--- config.mk ---
export PLATFORM = ihp-sg13g2
export DESIGN_NAME = oam_dma_ctrl
export DESIGN_NICKNAME = d
export VERILOG_FILES = /design/src/rtl/oam_dma_ctrl.sv
export SDC_FILE = /design/constraint.sdc
export NUM_CORES = 1
export LEC_CHECK = 0
export BUFFER_PORTS_ARGS = -buffer_cell sg13g2_buf_2
export CAP_MARGIN = 0
export CORE_ASPECT_RATIO = 0.9
export CORE_MARGIN = 22
export CORE_UTILIZATION = 47
export CTS_CLUSTER_SIZE = 5
export DETAILED_ROUTE_END_ITERATION = 10
export PLACE_DENSITY = 0.87
export REMOVE_ABC_BUFFERS = 1
export SYNTH_ARGS = -nofsm -noshare
export SYNTH_HDL_FRONTEND = slang
export SYNTH_SLANG_ARGS = --single-unit
export TNS_END_PERCENT = 10
--- constraint.sdc ---
create_clock -name clk -period 1 [get_ports clk]
set_input_delay 0 -clock clk [delete_from_list [all_inputs] [get_ports clk]]
set_output_delay 0 -clock clk [all_outputs]
set_load 0.03 [all_outputs]
--- src/rtl/oam_dma_ctrl.sv ---
// oam_dma_ctrl: memory-bus owner and sequencer for SM83 OAM DMA.
// A CPU write to the DMA register (0xFF46) takes the shared bus and copies
// XFER_LEN bytes from {page,8'h00} to DST_BASE as read/write pairs. CPU
// accesses are blocked while the copy runs.
// Optional feature: define OAM_DMA_DONE_IRQ_EN to add the done_irq pulse.
module oam_dma_ctrl #(
  parameter int unsigned XFER_LEN = 160,
  parameter logic [15:0] DST_BASE = 16'hFE00
) (
  input  logic        clk,
  input  logic        rst,
  input  logic        reg_wr,
  input  logic [7:0]  reg_wdata,
  output logic [7:0]  reg_rdata,
  input  logic [15:0] cpu_addr,
  input  logic        cpu_cs,
  input  logic        cpu_oe,
  input  logic        cpu_we,
  input  logic [7:0]  cpu_wdata,
  output logic [7:0]  cpu_rdata,
  output logic [15:0] mem_addr,
  output logic        mem_cs,
  output logic        mem_oe,
  output logic        mem_we,
  output logic [7:0]  mem_wdata,
  input  logic [7:0]  mem_rdata,
`ifdef OAM_DMA_DONE_IRQ_EN
  output logic        done_irq,
`endif
  output logic        busy
);

  typedef enum logic [1:0] {
    S_IDLE,
    S_START,
    S_READ,
    S_WRITE
  } state_e;

  // Index of the final byte; idx never counts past it, so an 8-bit counter
  // covers the full 256-byte case without wrapping.
  localparam logic [7:0] LAST_IDX = 8'(XFER_LEN - 32'd1);

  state_e      state_q;
  logic [7:0]  idx_q;
  logic [7:0]  src_page_q;
  logic [7:0]  src_page_d;
  logic [7:0]  reg_rdata_q;
  logic [7:0]  byte_latch_q;
  logic        busy_q;
  logic [15:0] wr_addr_d;
`ifdef OAM_DMA_DONE_IRQ_EN
  logic        done_irq_q;
`endif

  // Echo pages E0-FF are mirrors of C0-DF, so fold them down before use.
  assign src_page_d = (reg_wdata >= 8'hE0) ? (reg_wdata - 8'h20) : reg_wdata;

  // Destination address wraps within 16 bits; the carry out is discarded.
  assign wr_addr_d = DST_BASE + {8'h00, idx_q};

  // Sequencer: state, byte counter, source page, data latch and registered outputs.
  // NOTE: the reset is in the sensitivity list so an asserted rst returns the
  // bus to the CPU immediately, without waiting for a clock edge.
  always_ff @(posedge clk or posedge rst) begin
    if (rst) begin
      state_q      <= S_IDLE;
      idx_q        <= '0;
      src_page_q   <= '0;
      reg_rdata_q  <= '0;
      byte_latch_q <= '0;
      busy_q       <= 1'b0;
`ifdef OAM_DMA_DONE_IRQ_EN
      done_irq_q   <= 1'b0;
`endif
    end else begin
      // NOTE: non-blocking assignments throughout, so every register here sees
      // the pre-edge values of the others regardless of statement order.
`ifdef OAM_DMA_DONE_IRQ_EN
      done_irq_q <= 1'b0;
`endif
      if (state_q == S_READ) begin
        byte_latch_q <= mem_rdata;
      end

      if (reg_wr) begin
        // A register write always (re)starts; it overrides completion, so a
        // restart in the final WRITE suppresses the done pulse.
        reg_rdata_q <= reg_wdata;
        src_page_q  <= src_page_d;
        idx_q       <= '0;
        state_q     <= S_START;
        busy_q      <= 1'b1;
      end else begin
        case (state_q)
          S_IDLE: begin
            busy_q <= 1'b0;
          end
          S_START: begin
            state_q <= S_READ;
          end
          S_READ: begin
            state_q <= S_WRITE;
          end
          S_WRITE: begin
            if (idx_q == LAST_IDX) begin
              state_q    <= S_IDLE;
              idx_q      <= '0;
              busy_q     <= 1'b0;
`ifdef OAM_DMA_DONE_IRQ_EN
              done_irq_q <= 1'b1;
`endif
            end else begin
              idx_q   <= idx_q + 8'd1;
              state_q <= S_READ;
            end
          end
          default: begin
            state_q <= S_IDLE;
            busy_q  <= 1'b0;
          end
        endcase
      end
    end
  end

  // Bus ownership mux: CPU passes straight through unless the copy is moving data.
  always_comb begin
    // NOTE: every output gets a default before the case so no path leaves one
    // unassigned, which would otherwise infer a latch.
    mem_addr  = cpu_addr;
    mem_cs    = cpu_cs;
    mem_oe    = cpu_oe;
    mem_we    = cpu_we;
    mem_wdata = cpu_wdata;
    cpu_rdata = mem_rdata;
    case (state_q)
      S_READ: begin
        mem_addr  = {src_page_q, idx_q};
        mem_cs    = 1'b1;
        mem_oe    = 1'b1;
        mem_we    = 1'b0;
        mem_wdata = byte_latch_q;
        cpu_rdata = 8'hFF;
      end
      S_WRITE: begin
        mem_addr  = wr_addr_d;
        mem_cs    = 1'b1;
        mem_oe    = 1'b0;
        mem_we    = 1'b1;
        mem_wdata = byte_latch_q;
        cpu_rdata = 8'hFF;
      end
      default: begin
      end
    endcase
  end

  assign reg_rdata = reg_rdata_q;
  assign busy      = busy_q;
`ifdef OAM_DMA_DONE_IRQ_EN
  assign done_irq  = done_irq_q;
`endif

endmodule
# Yosys cells after proc, flatten, opt, wreduce, memory -nomap -nowiden
# Index checks and enable logic that the tools add are counted.
# word_totals
register_bits	35
input_bits	46
output_inout_bits	44
wordCells	37
# classes
n_addsub	3
order_cmp	1
n_eq_ne	5
muxes	16
n_reduce_logical	6
# op_table
operator	n
2-to-1 mux 8 bit	6
case mux 16 bit (2 select lines)	1
adder 10 x 9 -> 11 bit (first input constant)	1
adder 8 x 1 -> 8 bit (second input constant)	1
equality test 8 bit (second input constant)	1
greater-or-equal comparator 8 bit (second input constant)	1
subtractor 8 x 6 -> 8 bit (second input constant)	1
case mux 1 bit (2 select lines)	3
case mux 2 bit (3 select lines)	1
equality test 2 bit (second input constant)	2
2-to-1 mux 2 bit	2
nonzero test 4 bit	1
2-to-1 mux 1 bit	3
inequality test 3 bit (second input constant)	1
nonzero test 3 bit	1
equality test 2 x 1 -> 1 bit (second input constant)	1
logical NOT 2 bit	1
AND reduction 2 bit	1
nonzero test 2 bit	1
OR reduction 2 bit	1

# Longest topological paths before layout
# Gate-level depths: netlist of run 1.
# logic_depth
depth_word	4
depth_mapped	4
ltp_nobuf	3

# Worst setup path before layout of run 1
# No wires, ideal clock.
# synth_timing
path_type	reg2reg
from	register idx_q[2]
to	register idx_q[6]
setup_ns	0.122
arrival_time_ns	0.689
required_ns	0.878
path_slack_ns	0.189
stages_incl_launch_ff	4
path_buffers	0
synth_period_minus_slack_ns	0.811
cell_sequence	dfrbpq_1 -> nand3_1 -> nor3_2 -> mux2_1
# synth_via
elab_chain_len	4
word_cells_on_any_way	5
classes_between	1 x add/sub; 1 x eq/ne; 3 x mux
# synth_rtl
item	line	text
start: declaration	45	logic [7:0] idx_q;
start signal: assignment	114	idx_q <= idx_q + 8'd1;
adder 8 x 1 -> 8 bit or equality test 8 bit (tied branches)	114, 106	
2-to-1 mux 8 bit *	106	if (idx_q == LAST_IDX) begin
2-to-1 mux 8 bit *	95	case (state_q)
2-to-1 mux 8 bit *	86	if (reg_wr) begin
# Every way passes the cells marked *; elsewhere a longest branch is shown, timed or not. The select of a mux whose other input is x is not followed.
# A chain may end at the register's enable or synchronous reset.

# Final worst setup path of run 1
# layout_timing
from	register state_q[1]
to	output port mem_wdata[2]
# layout_via
elab_chain_len	3
word_cells_on_any_way	4
classes_between	2 x eq/ne; 1 x mux; 1 x reduce/logical
# layout_rtl
item	line	text
start: declaration	44	state_e state_q;
start signal: assignment	67	state_q <= S_IDLE;
start signal: assignment	92	state_q <= S_START;
start signal: assignment	100	state_q <= S_READ;
equality test 2 bit	137	case (state_q)
OR reduction 2 bit (no source line) *	-	
2-to-1 mux 8 bit *	137	
end: declaration	25	output logic [7:0] mem_wdata,
# Every way passes the cells marked *; elsewhere a longest branch is shown, timed or not.

==> results of run 1 <==
[repair_timing]
action                                  in CTS  in global routing
endpoints found under the setup margin      23                 14
hold buffers                                 9                  6
setup buffers                                1                  1
pin swaps                                    0                  1
resized for setup                            8                  7
endpoints found under the hold margin       10                  6
[cell families (layout without fill, tap and decap cells)]
group | count (synthesis) | in the layout | synth area share, %
xor+xnor | 3 | 3 | 1.51
flops | 28 | 28 | 47.4
compound gates | 27 | 27 | 8.47
simple gates | 42 | 42 | 13.9
buf+inv | 31 | 147 | 7.34
mux | 34 | 34 | 21.3
[state kept, by name, summed over array words and instances (netlist names)]
signal	flops
byte_latch_q	8
idx_q	8
src_page_q	8
state_q	2
busy	1
reg_rdata	1
[power by group through the flow]
stage	Sequential [W]	Combinational (W)	Clock, W
2_1_floorplan	0.00174	0.000320	0
3_3_place_gp	0.00170	0.000624	0
3_5_place_dp	0.00170	0.000630	0
4_1_cts	0.00168	0.000665	0.000418
5_1_grt	0.00169	0.000726	0.000455
6_report	0.00168	0.000687	0.000407
[layout make-up]
class / instances / area (µm²) / share of cell area (%)
flip-flops and latches: 28 / 1370 / 33.3
multi-input cells: 106 / 1310 / 31.7
repair buffers: 128 / 1300 / 31.5
inverters: 14 / 76.2 / 1.85
clock buffers: 5 / 72.6 / 1.76
[cells in the mapped netlist (all sizes together)]
cell type	number	share of area, %
nand3b	1	0.44
inv	14	2.6
dfrbpq	28	47
mux2	34	21
nand2	5	1.3
and4	1	0.50
o21ai	25	7.8
buf	17	4.7
nor3	1	0.56
a21oi	2	0.63
nor4	1	0.75
xor2	2	1.0
nand2b	3	0.94
or4	2	1.0
nor2	6	1.5
or2	10	3.1
xnor2	1	0.50
nor2b	6	1.9
nand4	1	0.38
nand3	5	1.6
[metal layers]
metal	up-vias	track usage, %	part of all wire (%)
Metal2	679	14.8	52
Metal1	812	-	-
Metal4	0	0.0630	1.1
Metal5	-	0	0
Metal3	18	10.9	46
[stage by stage]
step	setup slack (ns)	utilization, %	instance area, µm²	total power (W)	instances
after floorplan	-0.626	-	2760	0.00206	148
after global placement	0.115	63.2	3740	0.00232	259
after detailed placement	0.0555	63.2	3740	0.00233	259
after CTS	-0.00416	67.4	4000	0.00277	274
after global routing	-0.0162	69.6	4130	0.00288	281
final	0.0329	69.6	4130	0.00278	281
[layout by cell type, fill, tap and decap left out, types with 3 or more instances in the layout]
cell                  synthesis  final
sg13g2_buf_2                  3     95
sg13g2_mux2_1                34     34
sg13g2_dfrbpq_1              28     27
sg13g2_o21ai_1               25     25
sg13g2_dlygate4sd3_1          0     15
sg13g2_inv_1                 14     14
sg13g2_buf_1                 13     12
sg13g2_or2_1                 10     10
sg13g2_buf_4                  1      9
sg13g2_nor2_1                 6      6
sg13g2_nor2b_1                6      6
sg13g2_nand3_1                5      5
sg13g2_nand2_1                5      5
sg13g2_nand2b_1               3      3
[worst paths after layout]
path,from,to,slack [ns]
max,state_q[1]$_DFFE_PP0P_,mem_wdata[2],0.03
min,mem_rdata[0],byte_latch_q[0]$_DFFE_PP0P_,0.009
max reg2reg,state_q[1]$_DFFE_PP0P_,idx_q[5]$_DFFE_PP0P_,0.05
min reg2reg,src_page_q[5]$_DFFE_PP0P_,src_page_q[5]$_DFFE_PP0P_,0.30
max in group asynchronous,rst,idx_q[0]$_DFFE_PP0P_,0.57
min in group asynchronous,rst,busy$_DFFE_PP0P_,0.13
==> impl_metrics.toml, run 1 <==
[status]
outcome = "completed"

[clock_tree]
ctsRootBufferMaster = "sg13g2_buf_4"
worst_skew_pair.late_latency_ns = 0.20
clkSinkCount = 28
tritoncts = "built"
depth_of_the_cts_h_tree = 2
clkTransAtPathRegs_ns = 0.05
tritoncts.num_buffers = 5
clock_path_buffers = 2

[sta]
unrepaired_setup_endpoints_after_global_routing = "true"
fin_crit_ns = 0.967
max_freq_mhz = 1030
timing.final.setup_violations = 0
hold_slack_ns = 0.00910
setup_tns_final_ns = 0
transition_time_at_the_pin_with_the_least_slew_margin_ns = 0.225
slew_headroom_pct = 91.0
finalHoldViolations = 0
finClkSkew_ns = 0.00366
drv_fanout = 0
share_of_the_cycle_needed_by_the_critical_path_after_routing_pct = 96.7
maxSlewViolCount = 0

[critical_path]
worstSetupPathDepth = 5
worstPathCellList = "buf_4, buf_8, buf_2, mux2_1, buf_4"
timing.critical_path.max_delay_family = "buffers and inverters"
timing.critical_path.slowest_cell_delay_ns = 0.21
crit_type = "flip-flop to primary output"
critical-path-slowest-cell = "sg13g2_dfrbpq_2"
critPathCaptureType = "primary output"
r2r_cells = 5
most_used_cell_along_the_critical_path = "sg13g2_buf_4"
crit_path_start_kind = "flip-flop"
critPathMaxFanout = 8
cp.buffers_inverters = 4
cp.arrival_ns = 0.97
critPathRequiredTime_ns = 1.00

[grt]
antenna_violations_before_repair = 0
maximum_number_of_pins_on_one_net_before_global_route_repair = 9
number_of_global_route_vias_before_repair = 1499
grt_remaining_overflow = 0
grt_first_pass_wirelength_um = 10300
global_route.usage.total_pct = 6.33

[floorplan]
chipWidth_um = 127
die-area_um2 = 15000
floorplan.rows = 19
start_util_pct = 48.8
io-pin-count = 90
core_region_area_um2 = 5930
nWellTaps = 0
fp.dieH_um = 118

[synthesis]
synthCells = 165
synth.avg_cell_area_um2 = 17.5
ys_seq_elements = 28
seq_area_frac_synth_pct = 47.4
synth.cell_area_um2 = 2890
yosysWarningCount = 1
yosysUniqueCellTypes = 22

[power]
ir_worst_vdd_uv = 3870
p_sw_w = 0.000627
power.density_nw_per_um2 = 673
power.sequential.fraction_pct = 60.6
p_leak_nw = 145
switching_share_pct = 22.6
cellInternalPower_w = 0.00215
share_comb_of_total_power_pct = 24.7
clockPowerShare_pct = 14.7

[drt]
dr_wl_metal3_um = 3500
route.detailed.wl_per_inst_um = 26.8
wl_metal4_um = 80
drc = 0
drt_iter0_drc = 62
routed_wirelength_um = 7540
drt-pass1-iter-count = 4
ant_nets = 0
total_via_count_in_the_routed_design = 1509
wire_length_on_metal2_um = 3950
avgViaCountPerCell = 5.37

[placed_design]
buffer_ports.inserted = 89
dp_hpwl_um = 5910
gp_routability_congestion = 0.595

[layout]
fillers = 280
finish.net_count = 329
layout-area-overhead-vs-synth_pct = 42.8
antenna_cells = 0
final_layout_size_suffix_gt1_share_pct = 38.8

[run]
total_of_max_cap_violations = 0

[hold_path]
hold-path-cell-count = 2
worst_hold_class = "primary input to flip-flop"
Power figures use the tool's default switching activity.
==> inputs of run 2 (changes only) <==
--- a/config.mk
+++ b/config.mk
@@ -7,2 +7,3 @@
 export LEC_CHECK = 0
+export ABC_AREA = 1
 export BUFFER_PORTS_ARGS = -buffer_cell sg13g2_buf_2
@@ -11,6 +12,6 @@
 export CORE_MARGIN = 22
-export CORE_UTILIZATION = 47
+export CORE_UTILIZATION = 40
 export CTS_CLUSTER_SIZE = 5
 export DETAILED_ROUTE_END_ITERATION = 10
-export PLACE_DENSITY = 0.87
+export PLACE_DENSITY = 0.77
 export REMOVE_ABC_BUFFERS = 1
--- a/constraint.sdc
+++ b/constraint.sdc
@@ -3,2 +3,2 @@
 set_output_delay 0 -clock clk [all_outputs]
-set_load 0.03 [all_outputs]
+set_load 0.01 [all_outputs]
==> run 2 against run 1 <==
Compared with the run above: critical path depth is 1 lower; final cell count grew 11%; flip-flop and latch count unchanged; clock power shrank 3%; critical endpoint is now mem_wdata[0]; final area decreased by 2.5%; setup slack gained 0.050 ns; core utilization fell by 9.0 points; maximum frequency rose by 5.4%; global-route usage decreased by 0.50 points.
==> impl_metrics.toml, run 2 <==
[status]
outcome = "completed"

[synthesis]
ys_seq_elements = 28
synthFlopType = "sg13g2_dfrbpq_1"
post_synth_main_area_contributors = "sg13g2_dfrbpq_1 (49%), sg13g2_mux2_1 (8.4%), sg13g2_nand2_1 (8.3%), sg13g2_inv_1 (6.6%), sg13g2_nor2_1 (5.4%)"
synthCells = 195
synth_top_cells_by_count = "sg13g2_inv_1 (34), sg13g2_nand2_1 (32), sg13g2_dfrbpq_1 (28)"
synth.avg_cell_area_um2 = 14.4
synth.top_cell.area_share_pct = 48.8
yosysTopAreaCell = "sg13g2_dfrbpq_1"
yosysUniqueCellTypes = 18
yosysWarningCount = 1
synth.cell_area_um2 = 2810
seq_area_frac_synth_pct = 48.8
synthMostInstantiatedCell = "sg13g2_inv_1"

[sta]
slew_headroom_pct = 91.8
finClkSkew_ns = 0.00254
fin_crit_ns = 0.917
setup_tns_final_ns = 0
unrepaired_setup_endpoints_after_global_routing = "true"
maxSlewViolCount = 0
setup_ws_ns = 0.0825
transition_time_at_the_pin_with_the_least_slew_margin_ns = 0.205
timing.final.setup_violations = 0
finalHoldViolations = 0
max_freq_mhz = 1090
share_of_the_cycle_needed_by_the_critical_path_after_routing_pct = 91.7
drv_fanout = 0

[layout]
layout-area-overhead-vs-synth_pct = 43.2
antenna_cells = 0
area_taken_by_multi_input_logic_gates_um2 = 1130
final_layout_size_suffix_gt1_share_pct = 34.6
finish.net_count = 360
largest_regs = "byte_latch_q x8, idx_q x8, src_page_q x8"
most_frequent_standard_cell_in_the_layout_excluding_fill_and_tap_cells = "sg13g2_buf_2"
final_cell_mix = "sg13g2_buf_2 (96), sg13g2_inv_1 (33), sg13g2_nand2_1 (32)"
fillers = 358
final_cell_area_um2 = 4030
seq_area_um2 = 1380

[floorplan]
nWellTaps = 0
core_region_area_um2 = 6640
die-area_um2 = 16400
fp.dieH_um = 124
start_util_pct = 42.3
chipWidth_um = 132
io-pin-count = 90
floorplan.rows = 20

[placed_design]
gp_routability_congestion = 0.567
placed_cell_area_um2 = 3620
place_ws_ns = 0.0795
dp_hpwl_um = 5790
buffer_ports.inserted = 89

[drt]
avgViaCountPerCell = 5.01
routed_wirelength_um = 6900
total_via_count_in_the_routed_design = 1562
drt_iter0_drc = 52
route.detailed.wl_per_inst_um = 22.1
ant_nets = 0
drc = 0
drt-pass1-iter-count = 4

[power]
cellInternalPower_w = 0.00217
p_leak_nw = 192
power.density_nw_per_um2 = 676
switching_share_pct = 20.2
clockPowerShare_pct = 14.5
power.total_w = 0.00272
power.sequential.fraction_pct = 62.0
ir_worst_vdd_uv = 4650
p_sw_w = 0.000552
share_comb_of_total_power_pct = 23.5

[critical_path]
cp.arrival_ns = 0.92
critPathRequiredTime_ns = 1.00
crit_type = "flip-flop to primary output"
regToRegStartpoint = "idx_q[1]$_DFFE_PP0P_"
timing.critical_path.from = "state_q[1]$_DFFE_PP0P_"
crit_path_start_kind = "flip-flop"
critPathMaxFanout = 6
critPathCaptureType = "primary output"

[clock_tree]
depth_of_the_cts_h_tree = 2
worst_skew_pair.late_latency_ns = 0.19
clkTransAtPathRegs_ns = 0.05
tritoncts.num_buffers = 5
tritoncts = "built"
clkSinkCount = 28
ctsRootBufferMaster = "sg13g2_buf_4"
clock_path_buffers = 2

[grt]
number_of_global_route_vias_before_repair = 1666
maximum_number_of_pins_on_one_net_before_global_route_repair = 9
grt_first_pass_wirelength_um = 10600
global_route.usage.total_pct = 5.83
antenna_violations_before_repair = 0
grt_remaining_overflow = 0

[run]
total_of_max_cap_violations = 0

[hold_path]
worst_hold_class = "primary input to async pin"
## run 2: cell count changes in the layout (fill, tap and decap cells not counted), moves of 3 or more
cell and change:
sg13g2_buf_4 -4, sg13g2_mux2_1 -21, sg13g2_nor3_1 +4, sg13g2_a22oi_1 +7, sg13g2_nor2_1 +15, sg13g2_and2_1 +3, sg13g2_nor2b_1 -6, sg13g2_a21o_1 +3
sg13g2_or2_1 -10, sg13g2_o21ai_1 -10, sg13g2_inv_1 +19, sg13g2_a21oi_1 +10, sg13g2_nand2_1 +27
## run 2: kinds of logic (layout without fill, tap and decap cells)
kind of cell / count (synthesis) / after routing / share of synthesized area [%]
AND/OR/NAND/NOR: 68 / 68 / 18.9
buffers and inverters: 49 / 166 / 11.2
AO/OA/AOI/OAI: 37 / 37 / 12.8
flip-flops: 28 / 28 / 48.8
multiplexers: 13 / 13 / 8.39
## run 2: layer usage
metal | track usage [%] | routed length [µm] | vias to the layer above
Metal1 | - | - | 871
Metal2 | 14.2 | 3690 | 679
Metal3 | 9.63 | 3140 | 12
Metal4 | 0 | 68 | 0
Metal5 | 0 | 0 | -
## run 2: worst max-delay path, cell delays in order, from the launching register on
cell and delay [ns]:
sg13g2_dfrbpq_2 0.22, sg13g2_buf_2 0.12, sg13g2_buf_2 0.12, sg13g2_mux2_1 0.17
sg13g2_buf_2 0.09
## run 2: power by group through the flow
stage	combinational (W)	clock [W]	sequential, W
after global placement	0.000580	0	0.00170
after CTS	0.000642	0.000408	0.00169
after global routing	0.000707	0.000441	0.00170
after detailed placement	0.000589	0	0.00171
final	0.000639	0.000394	0.00169
after floorplan	0.000268	0	0.00171
## run 2: path summary, 6_finish.rpt
check | depth (start not counted) | slack (ns) | endpoint
max | 4 | 0.08 | mem_wdata[0]
min reg2reg | 2 | 0.29 | reg_rdata[5]$_DFFE_PP0P_
min | 2 | 0.12 | busy$_DFFE_PP0P_
max in group asynchronous | 3 | 0.61 | reg_rdata[5]$_DFFE_PP0P_
max reg2reg | 6 | 0.09 | idx_q[4]$_DFFE_PP0P_
min in group clk | 3 | 0.19 | mem_cs
## run 2: cell type report
class | instances | area share [%]
Clock buffer | 5 | 1.80
Inverter | 34 | 4.64
Multi-Input combinational cell | 118 | 28.0
Sequential cell | 28 | 34.1
Timing Repair Buffer | 127 | 31.4
## run 2: timing repair
| action | CTS | global route |
|---|---|---|
| setup buffers | 2 | 1 |
| setup endpoints to repair | 15 | 19 |
| gates resized for setup | 5 | 7 |
| pin swaps | 1 | 2 |
| hold endpoints to repair | 19 | 0 |
| hold buffers | 17 | 0 |
## run 2: stage by stage
stage                     hold WS (ns)  std cells  utilization (%)
final                            0.116        312             60.7
after global routing             0.127        312             60.7
after CTS                        0.123        311             60.2
after detailed placement         0.170        287             54.6
after global placement           0.165        287             54.6
after floorplan                 0.0587        180                -
==> inputs of run 3 (changes only) <==
- SETUP_SLACK_MARGIN: default -> 0.3
==> run 3 against run 2 <==
Compared with the run above: largest power group unchanged; global-route usage increased by 0.055 points; final cell count increased by 3.5%; wire length increased by 4.7%; clock-buffer cell count unchanged.
==> impl_metrics.toml, run 3 (synthesized netlist as in run 2, its figures left out) <==
[layout]
final_cell_mix = "sg13g2_buf_2 (93), sg13g2_inv_1 (32), sg13g2_nand2_1 (32)"
final_cell_area_um2 = 4170
layout-area-overhead-vs-synth_pct = 48.3
finish.net_count = 371
antenna_cells = 0
final_layout_size_suffix_gt1_share_pct = 35.3
most_frequent_standard_cell_in_the_layout_excluding_fill_and_tap_cells = "sg13g2_buf_2"
largest_regs = "byte_latch_q x8, idx_q x8, src_page_q x8"
layoutNonFillerInstCount = 323
fillers = 357

[grt]
grt_first_pass_wirelength_um = 10700
antenna_violations_before_repair = 0
maximum_number_of_pins_on_one_net_before_global_route_repair = 9
global_route.usage.total_pct = 5.88
number_of_global_route_vias_before_repair = 1677
grt_remaining_overflow = 0

[placed_design]
placed_cells = 287
dp_hpwl_um = 5790
placed_cell_area_um2 = 3620
buffer_ports.inserted = 89
gp_routability_congestion = 0.567

[clock_tree]
worst_skew_pair.late_latency_ns = 0.19
clkSinkCount = 28
ctsRootBufferMaster = "sg13g2_buf_4"
tritoncts = "built"
clock_path_buffers = 2
clkTransAtPathRegs_ns = 0.05
tritoncts.num_buffers = 5
depth_of_the_cts_h_tree = 2

[sta]
finClkSkew_ns = 0.00280
unrepaired_setup_endpoints_after_global_routing = "true"
timing.final.setup_violations = 0
fin_crit_ns = 0.911
finalHoldViolations = 0
max_freq_mhz = 1100
drv_fanout = 0
slew_headroom_pct = 91.9
transition_time_at_the_pin_with_the_least_slew_margin_ns = 0.203
hold_slack_ns = 0.0500
share_of_the_cycle_needed_by_the_critical_path_after_routing_pct = 91.1
maxSlewViolCount = 0

[floorplan]
start_util_pct = 42.3
nWellTaps = 0
io-pin-count = 90
fp.dieH_um = 124
core_region_area_um2 = 6640
chipWidth_um = 132
floorplan.rows = 20
die-area_um2 = 16400

[critical_path]
ff2ff_setup_slack_ns = 0.09
crit_type = "flip-flop to flip-flop"
critical-path-slowest-cell = "sg13g2_dfrbpq_2"
timing.critical_path.slowest_cell_delay_ns = 0.22
worstPathCellList = "buf_1, nand2_1, nor2_1, and2_1, nor2_1, nor3_1"
most_used_cell_along_the_critical_path = "sg13g2_nor2_1"
critPathCaptureType = "flip-flop"
cp.arrival_ns = 0.97
critPathMaxFanout = 6
regToRegStartpoint = "state_q[1]$_DFFE_PP0P_"
critPathRequiredTime_ns = 1.06
crit_path_start_kind = "flip-flop"
timing.critical_path.from = "state_q[1]$_DFFE_PP0P_"

[drt]
drt_iter0_drc = 54
route.detailed.wl_per_inst_um = 22.4
total_via_count_in_the_routed_design = 1598
ant_nets = 0
routed_wirelength_um = 7230
drc = 0
drt-pass1-iter-count = 4
avgViaCountPerCell = 4.95

[power]
p_leak_nw = 185
ir_worst_vdd_uv = 5680
power.density_nw_per_um2 = 664

[run]
total_of_max_cap_violations = 0

[hold_path]
worst_hold_class = "primary input to flip-flop"
worstHoldStart = "reg_wr"

[status]
outcome = "completed"
## run 3: changes by cell type in the layout (fill, tap and decap cells not counted), sizes merged
cell  change
buf      +11
## run 3: layer usage
layer	track usage [%]	vias to the layer above	routed length, µm	share of wire, %
Metal1	-	892	-	-
Metal2	14.3	688	4010	55
Metal3	9.70	18	3170	44
Metal4	0	0	49	0.68
Metal5	0	-	0	0
## run 3: worst paths after layout
path / cells past startpoint / end
worst min register to register: 2 / reg_rdata[5]$_DFFE_PP0P_
min in group asynchronous: 2 / busy$_DFFE_PP0P_
worst max-delay path: 6 / idx_q[2]$_DFFE_PP0P_
worst max register to register: 6 / idx_q[2]$_DFFE_PP0P_
max in group asynchronous: 3 / reg_rdata[5]$_DFFE_PP0P_
worst min-delay path: 4 / idx_q[7]$_DFFE_PP0P_
## run 3: repair_timing
item	4_1_cts	5_1_grt
hold buffers	17	0
endpoints found under the hold margin	19	0
pin swaps	1	2
endpoints found under the setup margin	54	53
setup buffers	5	9
gates resized for setup	15	5
## run 3: critical path, delay by kind of cell (launching register included)
kind / cells / cell delay, ns
AND/OR/NAND/NOR: 5 / 0.46
flip-flops: 1 / 0.22
buffers and inverters: 1 / 0.08
## run 3: where the power goes
group	switching [W]	total (W)	internal [W]
Sequential	0.0000440	0.00169	0.00165
Clock	0.000212	0.000397	0.000185
Combinational	0.000310	0.000681	0.000371
## run 3: metrics by stage
step | total power, W | TNS (ns) | worst slack, ns | util (%)
global route | 0.00289 | 0 | 0.000217 | 62.8
floorplan | 0.00198 | -6.21 | -0.385 | -
detailed placement | 0.00230 | 0 | 0.0795 | 54.6
global placement | 0.00228 | 0 | 0.136 | 54.6
CTS | 0.00276 | 0 | 0.0906 | 61.4
finish | 0.00277 | 0 | 0.0889 | 62.8
## run 3: area by class of cell
type                    instances  area [µm²]  area share [%]
multi-input cells             118        1130            27.0
inverters                      34         189            4.53
repair buffers                138        1400            33.6
clock buffers                   5        72.6            1.74
flip-flops and latches         28        1380            33.1
